### src/rtl/pisa_ctrl_pkg.sv
// rtl/pisa_ctrl_pkg.sv - control-word encodings, sequencer states and jump-condition helper
package pisa_ctrl_pkg;

  typedef enum logic [2:0] {
    WR_NONE  = 3'd0,
    WR_ALU   = 3'd1,
    WR_RSRC2 = 3'd2,
    WR_MEM   = 3'd3,
    WR_IMM   = 3'd4
  } wr_src_e;

  typedef enum logic [1:0] {
    WM_NONE  = 2'd0,
    WM_RSRC1 = 2'd1,
    WM_IMM   = 2'd2
  } wm_src_e;

  typedef enum logic [1:0] {
    JMP_NONE  = 2'd0,
    JMP_RDEST = 2'd1,
    JMP_IMM   = 2'd2,
    JMP_ADDR  = 2'd3
  } jmp_src_e;

  typedef enum logic [2:0] {
    JC_ALWAYS = 3'b000,
    JC_Z      = 3'b010,
    JC_NZ     = 3'b011,
    JC_N      = 3'b100,
    JC_NN     = 3'b101
  } jcond_e;

  typedef enum logic [2:0] {
    S_IDLE,
    S_FETCH,
    S_DECODE,
    S_EXECUTE,
    S_MEM,
    S_WRITEBACK,
    S_HALTED
  } seq_state_t;

  // Unlisted condition codes are deliberately never taken.
  function automatic logic jump_taken(input logic [2:0] jcond, input logic z, input logic n);
    case (jcond)
      JC_ALWAYS: jump_taken = 1'b1;
      JC_Z:      jump_taken = z;
      JC_NZ:     jump_taken = ~z;
      JC_N:      jump_taken = n;
      JC_NN:     jump_taken = ~n;
      default:   jump_taken = 1'b0;
    endcase
  endfunction

endpackage

### src/rtl/seq_watchdog.sv
// rtl/seq_watchdog.sv - memory-stall counter producing a one-cycle timeout pulse
module seq_watchdog #(
  parameter int TIMEOUT_CYCLES = 255,
  parameter int TO_W           = 8
) (
  input  logic clk,
  input  logic rst,
  input  logic active_i,
  input  logic ready_i,
  output logic timeout_o
);

  localparam logic [TO_W-1:0] LAST_STALL = TO_W'(TIMEOUT_CYCLES - 1);

  logic [TO_W-1:0] cnt_q;
  logic            stall;

  assign stall     = active_i & ~ready_i;
  // Fires on the stalled cycle that would be number TIMEOUT_CYCLES; a ready that cycle suppresses it.
  assign timeout_o = stall && (cnt_q == LAST_STALL);

  always_ff @(posedge clk or posedge rst) begin
    if (rst) begin
      cnt_q <= '0;
    end else if (!stall || timeout_o) begin
      cnt_q <= '0;
    end else begin
      cnt_q <= cnt_q + 1'b1;
    end
  end

endmodule

### src/rtl/core_sequencer.sv
// rtl/core_sequencer.sv - multi-cycle PISA control FSM owning the shared memory port
module core_sequencer
  import pisa_ctrl_pkg::*;
#(
  parameter int TIMEOUT_CYCLES = 255,
  parameter int TO_W           = 8
) (
  input  logic        clk,
  input  logic        rst,
  input  logic        start,
  input  logic        cs_halt,
  input  logic [2:0]  cs_wr_src,
  input  logic [1:0]  cs_wm_src,
  input  logic [1:0]  cs_jmp_src,
  input  logic [2:0]  cs_jcond,
  input  logic        flag_zero,
  input  logic        flag_negative,
  input  logic        mem_ready,
  output logic        mem_req,
  output logic        mem_we,
  output logic        mem_addr_sel,
  output logic        ir_load,
  output logic        pc_inc,
  output logic        pc_load,
  output logic [1:0]  pc_load_sel,
  output logic        alu_flags_load,
  output logic        rf_we,
  output logic [2:0]  rf_wr_sel,
  output logic        retire,
  output logic        halted,
  output logic        fault,
  output logic [31:0] retired_cnt
);

  seq_state_t  state_q;
  logic        fault_q;
  logic [31:0] retired_cnt_q;
  logic        timeout;
  logic        is_jump, is_store, is_mem, is_write, taken;

  assign is_jump  = (cs_jmp_src != JMP_NONE);
  assign is_store = (cs_wm_src != WM_NONE);
  assign is_mem   = is_store || (cs_wr_src == WR_MEM);
  assign is_write = (cs_wr_src != WR_NONE);
  assign taken    = jump_taken(cs_jcond, flag_zero, flag_negative);

  seq_watchdog #(
    .TIMEOUT_CYCLES (TIMEOUT_CYCLES),
    .TO_W           (TO_W)
  ) u_watchdog (
    .clk       (clk),
    .rst       (rst),
    .active_i  ((state_q == S_FETCH) || (state_q == S_MEM)),
    .ready_i   (mem_ready),
    .timeout_o (timeout)
  );

  always_comb begin
    mem_req        = 1'b0;
    mem_we         = 1'b0;
    mem_addr_sel   = 1'b0;
    ir_load        = 1'b0;
    pc_inc         = 1'b0;
    pc_load        = 1'b0;
    alu_flags_load = 1'b0;
    rf_we          = 1'b0;
    retire         = 1'b0;
    pc_load_sel    = cs_jmp_src;
    rf_wr_sel      = cs_wr_src;
    halted         = (state_q == S_HALTED);
    fault          = fault_q;
    retired_cnt    = retired_cnt_q;
    case (state_q)
      S_FETCH: begin
        mem_req = 1'b1;
        ir_load = mem_ready;
        pc_inc  = mem_ready;
      end
      S_EXECUTE: begin
        if (cs_halt) begin
          retire = 1'b1;
        end else if (is_jump) begin
          pc_load = taken;
          retire  = 1'b1;
        end else if (is_mem) begin
          retire = 1'b0;
        end else if (is_write) begin
          alu_flags_load = (cs_wr_src == WR_ALU);
        end else begin
          retire = 1'b1;
        end
      end
      S_MEM: begin
        mem_req      = 1'b1;
        mem_addr_sel = 1'b1;
        mem_we       = is_store;
        retire       = mem_ready && is_store;
      end
      S_WRITEBACK: begin
        rf_we  = 1'b1;
        retire = 1'b1;
      end
      default: ;
    endcase
  end

  always_ff @(posedge clk or posedge rst) begin
    if (rst) begin
      state_q       <= S_IDLE;
      fault_q       <= 1'b0;
      retired_cnt_q <= '0;
    end else begin
      if (retire) retired_cnt_q <= retired_cnt_q + 32'd1;
      if (timeout) begin
        fault_q <= 1'b1;
        state_q <= S_HALTED;
      end else begin
        case (state_q)
          S_IDLE:      if (start) state_q <= S_FETCH;
          S_FETCH:     if (mem_ready) state_q <= S_DECODE;
          S_DECODE:    state_q <= S_EXECUTE;
          S_EXECUTE: begin
            if (cs_halt)       state_q <= S_HALTED;
            else if (is_jump)  state_q <= S_FETCH;
            else if (is_mem)   state_q <= S_MEM;
            else if (is_write) state_q <= S_WRITEBACK;
            else               state_q <= S_FETCH;
          end
          S_MEM:       if (mem_ready) state_q <= is_store ? S_FETCH : S_WRITEBACK;
          S_WRITEBACK: state_q <= S_FETCH;
          S_HALTED:    if (start && !fault_q) state_q <= S_FETCH;
          default:     state_q <= S_IDLE;
        endcase
      end
    end
  end

endmodule
### config.mk
export PLATFORM = ihp-sg13g2
export DESIGN_NAME = core_sequencer
export DESIGN_NICKNAME = d
export VERILOG_FILES = /design/src/rtl/pisa_ctrl_pkg.sv /design/src/rtl/seq_watchdog.sv /design/src/rtl/core_sequencer.sv
export SDC_FILE = /design/constraint.sdc
export NUM_CORES = 1
export LEC_CHECK = 0
export BUFFER_PORTS_ARGS = -buffer_cell sg13g2_buf_2
export CAP_MARGIN = 15
export CORE_MARGIN = 35
export CORE_UTILIZATION = 30
export DETAILED_ROUTE_END_ITERATION = 8
export PLACE_DENSITY = 0.59
export SYNTH_ARGS = -nofsm -noshare
export SYNTH_HDL_FRONTEND = slang
export SYNTH_SLANG_ARGS = --single-unit
### constraint.sdc
create_clock -name clk -period 1.4 [get_ports clk]
set_clock_uncertainty 0.15 [all_clocks]
set_input_delay 0.07 -clock clk [delete_from_list [all_inputs] [get_ports clk]]
set_output_delay 0.07 -clock clk [all_outputs]
set_load 0.02 [all_outputs]
Yosys cells after proc, flatten, opt, wreduce, memory -nomap -nowiden --
Index checks and enable logic that the tools add are counted.
Storage, ports and cells: word-level logic and storage cells 73, output and inout bits 48, flip-flop bits (word level) 44
Operators by class: $add $sub $neg 2, reduce and logical (&&, ||, !) cells 15, mux-type cells 31, bitwise operators 4, eq/ne operators 17
Operators by type and width (number):
- adder 32 x 1 -> 32 bit (second input constant) | 1
- two-way mux 3 bit | 10
- case mux 3 bit (7 select lines) | 1
- two-way mux 1 bit | 17
- == test 3 x 2 -> 1 bit (second input constant) | 5
- == test 3 bit (second input constant) | 5
- != test 3 x 2 -> 1 bit (second input constant) | 3
- adder 8 x 1 -> 8 bit (second input constant) | 1
- == test 8 bit (second input constant) | 1
- two-way mux 8 bit | 1
- == test 3 x 1 -> 1 bit (second input constant) | 2
- logical NOT 3 bit | 2
- case mux 1 bit (5 select lines) | 1
- AND reduction 4 bit | 1
- nonzero test 2 bit | 2
- logical AND 1 bit | 3
- logical OR 1 bit | 3
- != test 3 x 1 -> 1 bit (second input constant) | 1
- NOT 1 bit | 3
- case mux 1 bit (3 select lines) | 1
- nonzero test 3 bit | 1
- logical NOT 1 bit | 2
- OR reduction 2 bit | 1
- AND 1 bit | 1

Longest topological paths before layout --
Gate-level depths: netlist of the first run.
word-level depth 7, mapped depth 7, gate-level depth less buffers 6

Hierarchy --
Synthesis of the first run repeated with hierarchy kept, for this count alone.
Unflattened totals: cell total of the unflattened synthesis 264, area total of the unflattened synthesis 4454.3 µm²
By module, submodules not included:
- core_sequencer | times used 1, cells an instance 214, sequential area each 1763.6 µm², area each 3655.9 µm²
- seq_watchdog | times used 1, cells an instance 50, sequential area each 391.9 µm², area each 798.3 µm²

Least setup slack after synthesis of the first run --
No wires, ideal clock.
path type register -> register, start point reg retired_cnt_q[0], in the netlist retired_cnt[0], end point reg retired_cnt_q[24], in the netlist retired_cnt[24], data required time 1.125 ns, clock period less this slack 1.381 ns, cell stages (with the launch flop) 8, buffers on the path 2, path slack 0.019 ns, arrival 1.106 ns, path through dfrbpq_1 nand3_1 nor3_2 nand3_1 buf_4 buf_8 nor3_1 xor2_1
Between the ends: longest elaborated chain between the ends 1
RTL lines:
- start, declared | line core_sequencer.sv:37 | logic [31:0] retired_cnt_q;
- start signal, assigned | line core_sequencer.sv:113 | if (retire) retired_cnt_q <= retired_cnt_q + 32'd1;
- adder 32 x 1 -> 32 bit | line core_sequencer.sv:113
No other way between the ends. A chain may end at the register's enable or synchronous reset.

Worst setup path in the final report of the first run --
start point reg retired_cnt_q[2], in the netlist retired_cnt[2], end point reg retired_cnt_q[24], in the netlist retired_cnt[24]
The elaborated chain is that of the path after synthesis.

==> summary.txt, run 1 <==
Status = completed
Core area = 0.0141 mm^2
First-pass GRT wire length = 14.5 mm
Worst Tran Pin Value = 0.221 ns
CTS tree = done
Die ar. = 0.0362 mm^2
Critical path peak fanout = 7
Crit Path Category = reg -> reg
Post-Syn Instances = 256
Count leader, synth = dfrbpq_1
Synth Net Count = 273
Syn Std Cell Area = 0.00433 mm^2
Antenna cells = 0
Period utilization = 0.947
Cell accounting for the most synthesized area = dfrbpq_1
Clock transition at the registers of the reported paths = 0.04 ns
Crit path required time = 1.36 ns
Synth top area share = 0.498
Die W = 190 um
Final wirelength = 9.68 mm
Crit path cell chain = nand3_1 > nor3_2 > nand3_1 > buf_4 > buf_2 > nor3_2 > xor2_1
#FFs+latches synth = 44
Layout area overhead = 26.0%
Worst hold margin = 0.00573 ns
Element type at the critical path end = flip-flop
Worst path bufs/invs = 2
Max Cap Viol = 0
DRC violations left = 0
HPWL after DPL = 7.86 mm
Initial antenna violation count = 0
Placer Congestion = 0.553
Via count = 2051
Main synth FF type = dfrbpq_1
# setup viols final = 0
Pwr dens = 680 mW/mm^2
Detail-routed via count per cell = 5.57
Vias in the first global route = 2142
Total power = 3.71 mW
Port Buf Inserts = 64
Post-DRT Antenna Nets = 0
Pre-antenna DRT Iters = 4
Min-delay worst type = in -> reg
CP Launch Type = flip-flop
Yosys warning total = 1
DR WL/cell = 26.3 um
Nets = 383
CTS Buffer Depth = 2
Share of layout cells above drive strength 1 = 0.299
Avg Cell Area, Syn = 16.9 um^2
N_taps = 0
Largest net degree at the start of global routing = 9
Global-route usage over all layers = 0.0355
Top post-synthesis cells by area = dfrbpq_1 50%, xor2_1 9.4%, nor3_1 4.8%
Fmax = 754 MHz
Worst Path Arrival = 1.28 ns
1st-iter DRT viols = 60
Final Hold Vio Count = 0
Clk sinks = 44
Max incr delay on CP = 0.20 ns
Root Driver = buf_4
Leak pwr = 560 nW
Max-fanout violation count = 0
RSZ-0062 raised after global routing = yes
Critical-path top delay cell = dfrbpq_2
Netlist cell types = 32
Count of final max-slew check failures = 0
Largest delay share family, worst path = simple AND/OR/NAND/NOR gates
Placed cells = 347
Worst skew pair latency = 0.23 ns
Slew headroom = 0.912
Seq/Total Area, Yosys = 0.498
Die Span Y = 190 um
CTS Buf Count = 9
Rows = 31
H-tree depth = 3
Layout Cells excl Fill = 368
Initial Util = 0.308
Tmin final = 1.33 ns
GRT Residual Overflow = 0
Max IR drop VDD = 0.00908 V
Commonest cells post-synth = 44 x dfrbpq_1, 28 x xor2_1, 23 x nor2_1, 23 x nor3_1, 17 x nand2_1
IO Pins = 65
==> report_power, final <==
group / switching [mW] / internal (mW) / total, mW
logic: 0.717 / 0.527 / 1.24
clock network: 0.277 / 0.245 / 0.522
registers: 0.0874 / 1.86 / 1.94
total: 1.08 / 2.63 / 3.71
==> worst paths after layout <==
path	from	to	slack (ns)	cells after the start
setup / recovery	retired_cnt[2]$_DFFE_PP0P_	retired_cnt[24]$_DFFE_PP0P_	0.07	7
hold / removal	cs_halt	state_q[2]$_DFFE_PP0P_	0.006	4
setup reg to reg	retired_cnt[2]$_DFFE_PP0P_	retired_cnt[24]$_DFFE_PP0P_	0.07	7
hold reg to reg	retired_cnt[31]$_DFFE_PP0P_	retired_cnt[31]$_DFFE_PP0P_	0.13	1
max in group asynchronous	rst	retired_cnt[26]$_DFFE_PP0P_	0.76	4
min in group asynchronous	rst	retired_cnt[12]$_DFFE_PP0P_	0.04	2
==> repair_timing <==
action,in CTS,in global routing
endpoints found under the hold margin,2,0
endpoints found under the setup margin,9,18
gates resized for setup,4,21
pin swaps,3,14
setup buffers,2,5
hold buffers,2,0
==> final cells by class <==
cell class	instances	area [um^2]
repair buffers	115	1060
fillers	904	8610
clock buffers	9	131
clock inverters	4	21.8
inverters	16	94.3
flip-flops and latches	44	2160
multi-input cells	180	1980
==> worst reg2reg max path, stage by stage, from the launching register on <==
cell and delay (ns):
dfrbpq_2 0.20, nand3_1 0.12, nor3_2 0.13, nand3_1 0.13, buf_4 0.13, buf_2 0.12, nor3_2 0.12, xor2_1 0.12
==> state kept, by name (all words and copies together) (netlist names) <==
signal and count:
retired_cnt 32, u_watchdog.cnt_q 8, state_q 3, fault 1
==> layout by cell type, fill, tap and decap left out, types with 4 or more instances in the layout <==
| cell type | count |
|---|---|
| buf_2 | 69 |
| dfrbpq_1 | 40 |
| buf_1 | 35 |
| xor2_1 | 28 |
| nor2_1 | 21 |
| inv_1 | 18 |
| nand2_1 | 16 |
| buf_4 | 16 |
| nor3_1 | 15 |
| nand3_1 | 15 |
| xnor2_1 | 13 |
| nand4_1 | 12 |
| nor3_2 | 9 |
| o21ai_1 | 7 |
| nor4_1 | 6 |
| nand2b_1 | 5 |
| nor2b_1 | 4 |
| a221oi_1 | 4 |
| nor2_2 | 4 |
| and2_1 | 4 |
| dfrbpq_2 | 4 |
==> stage by stage <==
stage                util  cell area (um^2)  setup TNS [ns]  worst slack, ns
floorplan               -              4330               0           0.0192
global placement    0.363              5100        -0.00577         -0.00577
detailed placement  0.363              5100         -0.0483          -0.0324
CTS                 0.378              5320               0           0.0114
global route        0.388              5460          -0.131          -0.0370
finish              0.388              5460               0           0.0740
==> routing by layer <==
layer | track usage | up-vias | wire length (um)
Metal5 | 0 | - | 0
Metal4 | 0 | 0 | 86
Metal3 | 0.0590 | 14 | 4440
Metal2 | 0.0857 | 910 | 5150
Metal1 | - | 1127 | -
==> logic make-up (layout without fill, tap and decap cells) <==
| logic type | Yosys count | after routing | synth area share |
|---|---|---|---|
| buffers and inverters | 32 | 144 | 0.0612 |
| AO/OA/AOI/OAI | 16 | 16 | 0.0402 |
| flip-flops | 44 | 44 | 0.498 |
| AND/OR/NAND/NOR | 123 | 123 | 0.264 |
| XOR/XNOR | 41 | 41 | 0.137 |
(Power assumes the default switching activity.)
==> inputs of run 2 (changes only) <==
--- a/config.mk
+++ b/config.mk
@@ -11,6 +11,7 @@
 export CORE_UTILIZATION = 30
 export DETAILED_ROUTE_END_ITERATION = 8
 export PLACE_DENSITY = 0.59
+export SETUP_SLACK_MARGIN = 0.15
 export SYNTH_ARGS = -nofsm -noshare
 export SYNTH_HDL_FRONTEND = slang
 export SYNTH_SLANG_ARGS = --single-unit
==> constraint.sdc (replaced) <==
create_clock -name clk -period 1.4 [get_ports clk]
set_clock_uncertainty 0.15 [all_clocks]
set_input_delay 0.28 -clock clk [delete_from_list [all_inputs] [get_ports clk]]
set_output_delay 0.28 -clock clk [all_outputs]
set_load 0.02 [all_outputs]
==> run 2 against run 1 <==
  * The run now ends with negative setup slack unresolved
  * Clock-buffer cell count stayed put
  * Register-to-register slack got worse by 0.07 ns
  * Non-clock buffer count increased by 28
  * Via count rose by 5.3%
  * Critical path type is now reg -> out
==> summary.txt, run 2 (same netlist as run 1, synthesis figures left out) <==
Status = finished with violations
Failing checks = negative setup slack
HPWL after DPL = 7.96 mm
CTS Buf Count = 9
DR WL/cell = 26.2 um
Worst Reg-to-Reg Cells = 9
Detail-routed via count per cell = 5.45
DRC violations left = 0
Final worst setup slack = -0.0189 ns
RSZ-0062 raised after global routing = yes
Worst Tran Pin Value = 0.253 ns
Period utilization = 1.01
Slew headroom = 0.899
Leak pwr = 534 nW
CP Launch Type = flip-flop
Placer Congestion = 0.538
Max Cap Viol = 0
Layout area overhead = 41.6%
IO Pins = 65
Vias in the first global route = 2341
Hold-fix buffers at CTS = 0
Die ar. = 0.0362 mm^2
Max IR drop VDD = 0.0132 V
Origin of the worst min-delay path = retired_cnt[31]$_DFFE_PP0P_
Largest net degree at the start of global routing = 9
Final Hold Vio Count = 0
Root Driver = buf_4
Tmin final = 1.42 ns
Total power = 4.29 mW
Die W = 190 um
Commonest cells after routing, fill and taps aside = 68 x buf_2, 54 x buf_1, 38 x dfrbpq_1
Critical path peak fanout = 3
R2R Setup Slk = 0 ns
Crit path required time = 0.97 ns
Post-DRT Antenna Nets = 0
Area after DPL = 0.00532 mm^2
Worst r2r src = state_q[1]$_DFFE_PP0P_
Most common cell after layout, fill and taps aside = buf_2
Pwr dens = 700 mW/mm^2
Fmax = 705 MHz
Max reg flops = 32
Fin area = 0.00613 mm^2
Antenna cells = 0
Element type at the critical path end = output port
Pre-antenna DRT Iters = 4
Core area = 0.0141 mm^2
Hold Path Cell Cnt = 1
Max-fanout violation count = 0
N_taps = 0
Worst skew pair latency = 0.23 ns
H-tree depth = 3
Crit Path Category = reg -> out
Worst Path Arrival = 0.99 ns
# setup viols final = 2
Port Buf Inserts = 64
Clock transition at the registers of the reported paths = 0.05 ns
GRT Residual Overflow = 0
First-pass GRT wire length = 15.6 mm
Clk sinks = 44
Worst hold margin = 0.133 ns
Share of layout cells above drive strength 1 = 0.394
1st-iter DRT viols = 83
RR Endpoint = retired_cnt[27]$_DFFE_PP0P_
Via count = 2160
CTS tree = done
Final wirelength = 10.4 mm
Min-delay worst type = reg -> reg
Hold Crit Endpoint = retired_cnt[31]$_DFFE_PP0P_
Initial Util = 0.308
Count of final max-slew check failures = 0
CTS Buffer Depth = 2
Rows = 31
Die Span Y = 190 um
Global-route usage over all layers = 0.0380
Initial antenna violation count = 0
Nets = 411
-- run 2: how the worst max path moves through the flow --
stage | start | end | slack [ns] | depth (start not counted)
2_1_floorplan | cs_wm_src[0] | retired_cnt[11]$_DFFE_PP0P_ | -0.01 | 6
3_3_place_gp | cs_wm_src[0] | retired_cnt[31]$_DFFE_PP0P_ | -0.19 | 7
3_5_place_dp | cs_wm_src[0] | retired_cnt[31]$_DFFE_PP0P_ | -0.20 | 7
4_1_cts | cs_wr_src[2] | retire | -0.02 | 6
5_1_grt | state_q[1]$_DFFE_PP0P_ | retire | -0.1 | 6
6_report | state_q[1]$_DFFE_PP0P_ | retire | -0.02 | 6
-- run 2: power breakdown --
part           internal [mW]  switching [mW]
sequential              1.86          0.0932
clock                  0.245           0.281
combinational          0.898           0.913
-- run 2: per-stage QoR --
step,setup slack (ns),TNS (ns),cells,util
after floorplan,-0.00964,-0.0283,256,-
after global placement,-0.194,-4.28,362,0.379
after detailed placement,-0.199,-4.49,362,0.379
after CTS,-0.0189,-0.0739,388,0.418
after global routing,-0.0951,-1.11,396,0.436
final,-0.0189,-0.0203,396,0.436
-- run 2: layout make-up --
| cell class | instances | area, um^2 |
|---|---|---|
| clock inverters | 4 | 21.8 |
| inverters | 16 | 114 |
| flip-flops and latches | 44 | 2170 |
| repair buffers | 143 | 1520 |
| clock buffers | 9 | 131 |
| multi-input cells | 180 | 2180 |
| fillers | 864 | 7930 |
-- run 2: routing by layer --
| metal | vias to the layer above | share of wire | wire [um] | GRT usage |
|---|---|---|---|---|
| Metal1 | 1177 | - | - | - |
| Metal5 | - | 0 | 0 | 0 |
| Metal3 | 22 | 0.47 | 4880 | 0.0657 |
| Metal2 | 961 | 0.52 | 5340 | 0.0887 |
| Metal4 | 0 | 0.013 | 139 | 0 |
-- run 2: worst max-delay path: stages, from the launching register on --
cell and delay [ns]:
dfrbpq_2 0.21, nand3b_1 0.12, buf_1 0.11, a221oi_1 0.11, nor2_2 0.10, inv_4 0.05, buf_8 0.07
-- run 2: repair_timing --
item                                    in CTS  in global routing
endpoints found under the setup margin      35                 53
resized for setup                           41                 32
setup buffers                               13                  8
pin swaps                                    9                 32
==> inputs of run 3 (changes only) <==
--- a/config.mk
+++ b/config.mk
@@ -10,7 +10,8 @@
 export CORE_MARGIN = 35
 export CORE_UTILIZATION = 30
 export DETAILED_ROUTE_END_ITERATION = 8
-export PLACE_DENSITY = 0.59
+export HOLD_SLACK_MARGIN = 0.03
+export PLACE_DENSITY = 0.61
 export SETUP_SLACK_MARGIN = 0.15
 export SYNTH_ARGS = -nofsm -noshare
 export SYNTH_HDL_FRONTEND = slang
==> constraint.sdc (replaced) <==
create_clock -name clk -period 1.27 [get_ports clk]
set_clock_uncertainty 0.15 [all_clocks]
set_input_delay 0.254 -clock clk [delete_from_list [all_inputs] [get_ports clk]]
set_output_delay 0.254 -clock clk [all_outputs]
set_load 0.02 [all_outputs]
==> run 3 against run 2 <==
  * The flow still finishes with violations (negative setup slack)
  * Routed wire length increased by 3.7%
  * Flip-flop and latch count stayed put
  * Register-to-register slack got worse by 0.08 ns
  * Global-route usage is essentially flat
  * Worst hold slack improved by 0.0032 ns
  * Combinational power up 29%
  * Total power rose by 18%
  * Final cell count rose by 8.8%
  * Via count grew 6.1%
  * Critical path depth down 1
  * Final area rose by 6.8%
  * Clock-buffer cell count rose by 3
  * Critical endpoint is now pc_load
==> summary.txt, run 3 (same netlist as run 1, synthesis figures left out) <==
Status = finished with violations
Failing checks = negative setup slack
Max reg flops = 32
Antenna cells = 0
Placer Congestion = 0.563
Pre-antenna DRT Iters = 4
Hold-fix buffers at CTS = 0
Core area = 0.0141 mm^2
Final wirelength = 10.7 mm
Crit path required time = 0.87 ns
Slew headroom = 0.902
Share of layout cells above drive strength 1 = 0.383
Count of final max-slew check failures = 0
Worst Path Arrival = 1.02 ns
CP Launch Type = flip-flop
Max Cap Viol = 0
Crit Path Category = reg -> out
Fillers = 835
Final Hold Vio Count = 0
Worst Tran Pin Value = 0.245 ns
Crit path cell chain = nand3b_1 > buf_1 > nand2b_2 > nor4_2 > buf_2
Critical-path top delay cell = dfrbpq_2
Initial antenna violation count = 0
Critical path peak fanout = 3
Final worst setup slack = -0.152 ns
GRT Residual Overflow = 0
Largest delay share family, worst path = simple AND/OR/NAND/NOR gates
Vias in the first global route = 2384
Pwr dens = 774 mW/mm^2
Worst path bufs/invs = 2
Max incr delay on CP = 0.20 ns
Max-fanout violation count = 0
HPWL after DPL = 8.30 mm
Layout Cells excl Fill = 431
# setup viols final = 44
Clock power share = 0.120
Leak pwr = 514 nW
Die ar. = 0.0362 mm^2
Clock transition at the registers of the reported paths = 0.05 ns
RSZ-0062 raised after global routing = yes
Worst skew pair latency = 0.23 ns
Int Pwr = 3.61 mW
Detail-routed via count per cell = 5.32
Die W = 190 um
Period utilization = 1.12
Root Driver = buf_4
Combinational share of power = 0.459
Global-route usage over all layers = 0.0383
Initial Util = 0.308
Sw frac = 0.289
CTS Buffer Depth = 2
Placed cells = 379
Max IR drop VDD = 0.00905 V
Fin area = 0.00655 mm^2
Placement Setup Slack = -0.312 ns
DR WL/cell = 24.9 um
Post-DRT Antenna Nets = 0
Die Span Y = 190 um
DRC violations left = 0
Element type at the critical path end = output port
CTS tree = done
Min-delay worst type = in -> reg
Clk sinks = 44
Layout area overhead = 51.3%
N_taps = 0
Psw = 1.47 mW
First-pass GRT wire length = 15.9 mm
Area after DPL = 0.00549 mm^2
Via count = 2292
Most common cell after layout, fill and taps aside = buf_1
Rows = 31
Fmax = 703 MHz
IO Pins = 65
Nets = 443
Port Buf Inserts = 64
1st-iter DRT viols = 86
Seq pwr share = 0.421
Tmin final = 1.42 ns
Commonest cells after routing, fill and taps aside = 81 x buf_1, 71 x buf_2, 39 x dfrbpq_1
Largest net degree at the start of global routing = 9
CTS Buf Count = 9
H-tree depth = 3
[run 3: cell types whose count changed in the layout (fill, tap and decap cells not counted), moves of 2 or more]
cell	change
buf_2	+3
buf_1	+27
buf_16	+2
buf_4	-3
buf_8	+6
[run 3: path summary, 6_finish.rpt]
check	start	endpoint	slack (ns)	cells after the start
max	state_q[0]$_DFFE_PP0P_	pc_load	-0.15	5
min	start	state_q[1]$_DFFE_PP0P_	0.14	3
max reg2reg	state_q[2]$_DFFE_PP0P_	state_q[2]$_DFFE_PP0P_	-0.08	10
min reg2reg	retired_cnt[31]$_DFFE_PP0P_	retired_cnt[31]$_DFFE_PP0P_	0.14	1
max in group asynchronous	rst	retired_cnt[24]$_DFFE_PP0P_	0.54	4
min in group asynchronous	rst	retired_cnt[4]$_DFFE_PP0P_	0.15	2
[run 3: power by group through the flow]
stage / clock, mW / sequential, mW / combinational [mW]
6_report: 0.611 / 2.13 / 2.33
5_1_grt: 0.679 / 2.14 / 2.52
4_1_cts: 0.625 / 2.12 / 1.96
3_5_place_dp: 0 / 2.15 / 1.39
3_3_place_gp: 0 / 2.14 / 1.37
2_1_floorplan: 0 / 2.22 / 0.836
[run 3: layout make-up]
cell class              count  area (um^2)  share of cell area
flip-flops and latches     44         2160               0.330
clock inverters             4         21.8             0.00332
multi-input cells         180         2190               0.334
repair buffers            175         1910               0.292
clock buffers              12          152              0.0233
inverters                  16          112              0.0172
[run 3: per-stage QoR]
step / TNS [ns] / power (mW) / utilization / hold WS, ns
after floorplan: -2.16 / 3.05 / - / 0.145
after global placement: -7.39 / 3.52 / 0.390 / 0.125
after detailed placement: -7.83 / 3.53 / 0.390 / 0.127
after CTS: -1.94 / 4.71 / 0.439 / 0.128
after global routing: -7.25 / 5.35 / 0.466 / 0.149
final: -2.79 / 5.07 / 0.466 / 0.136
[run 3: repair_timing]
item	CTS	global route
gates resized for setup	52	33
setup endpoints to repair	53	58
setup buffers	17	19
pin swaps	29	31
[run 3: worst min-delay path, stage by stage]
cell      delay (ns)
buf_2           0.07
nor2_1          0.08
a221oi_1        0.09
[run 3: routing by layer]
| layer | wire [um] | GRT usage | vias to the layer above |
|---|---|---|---|
| Metal1 | - | - | 1243 |
| Metal2 | 5940 | 0.0951 | 1027 |
| Metal5 | 0 | 0 | - |
| Metal3 | 4690 | 0.0614 | 22 |
| Metal4 | 111 | 0 | 0 |
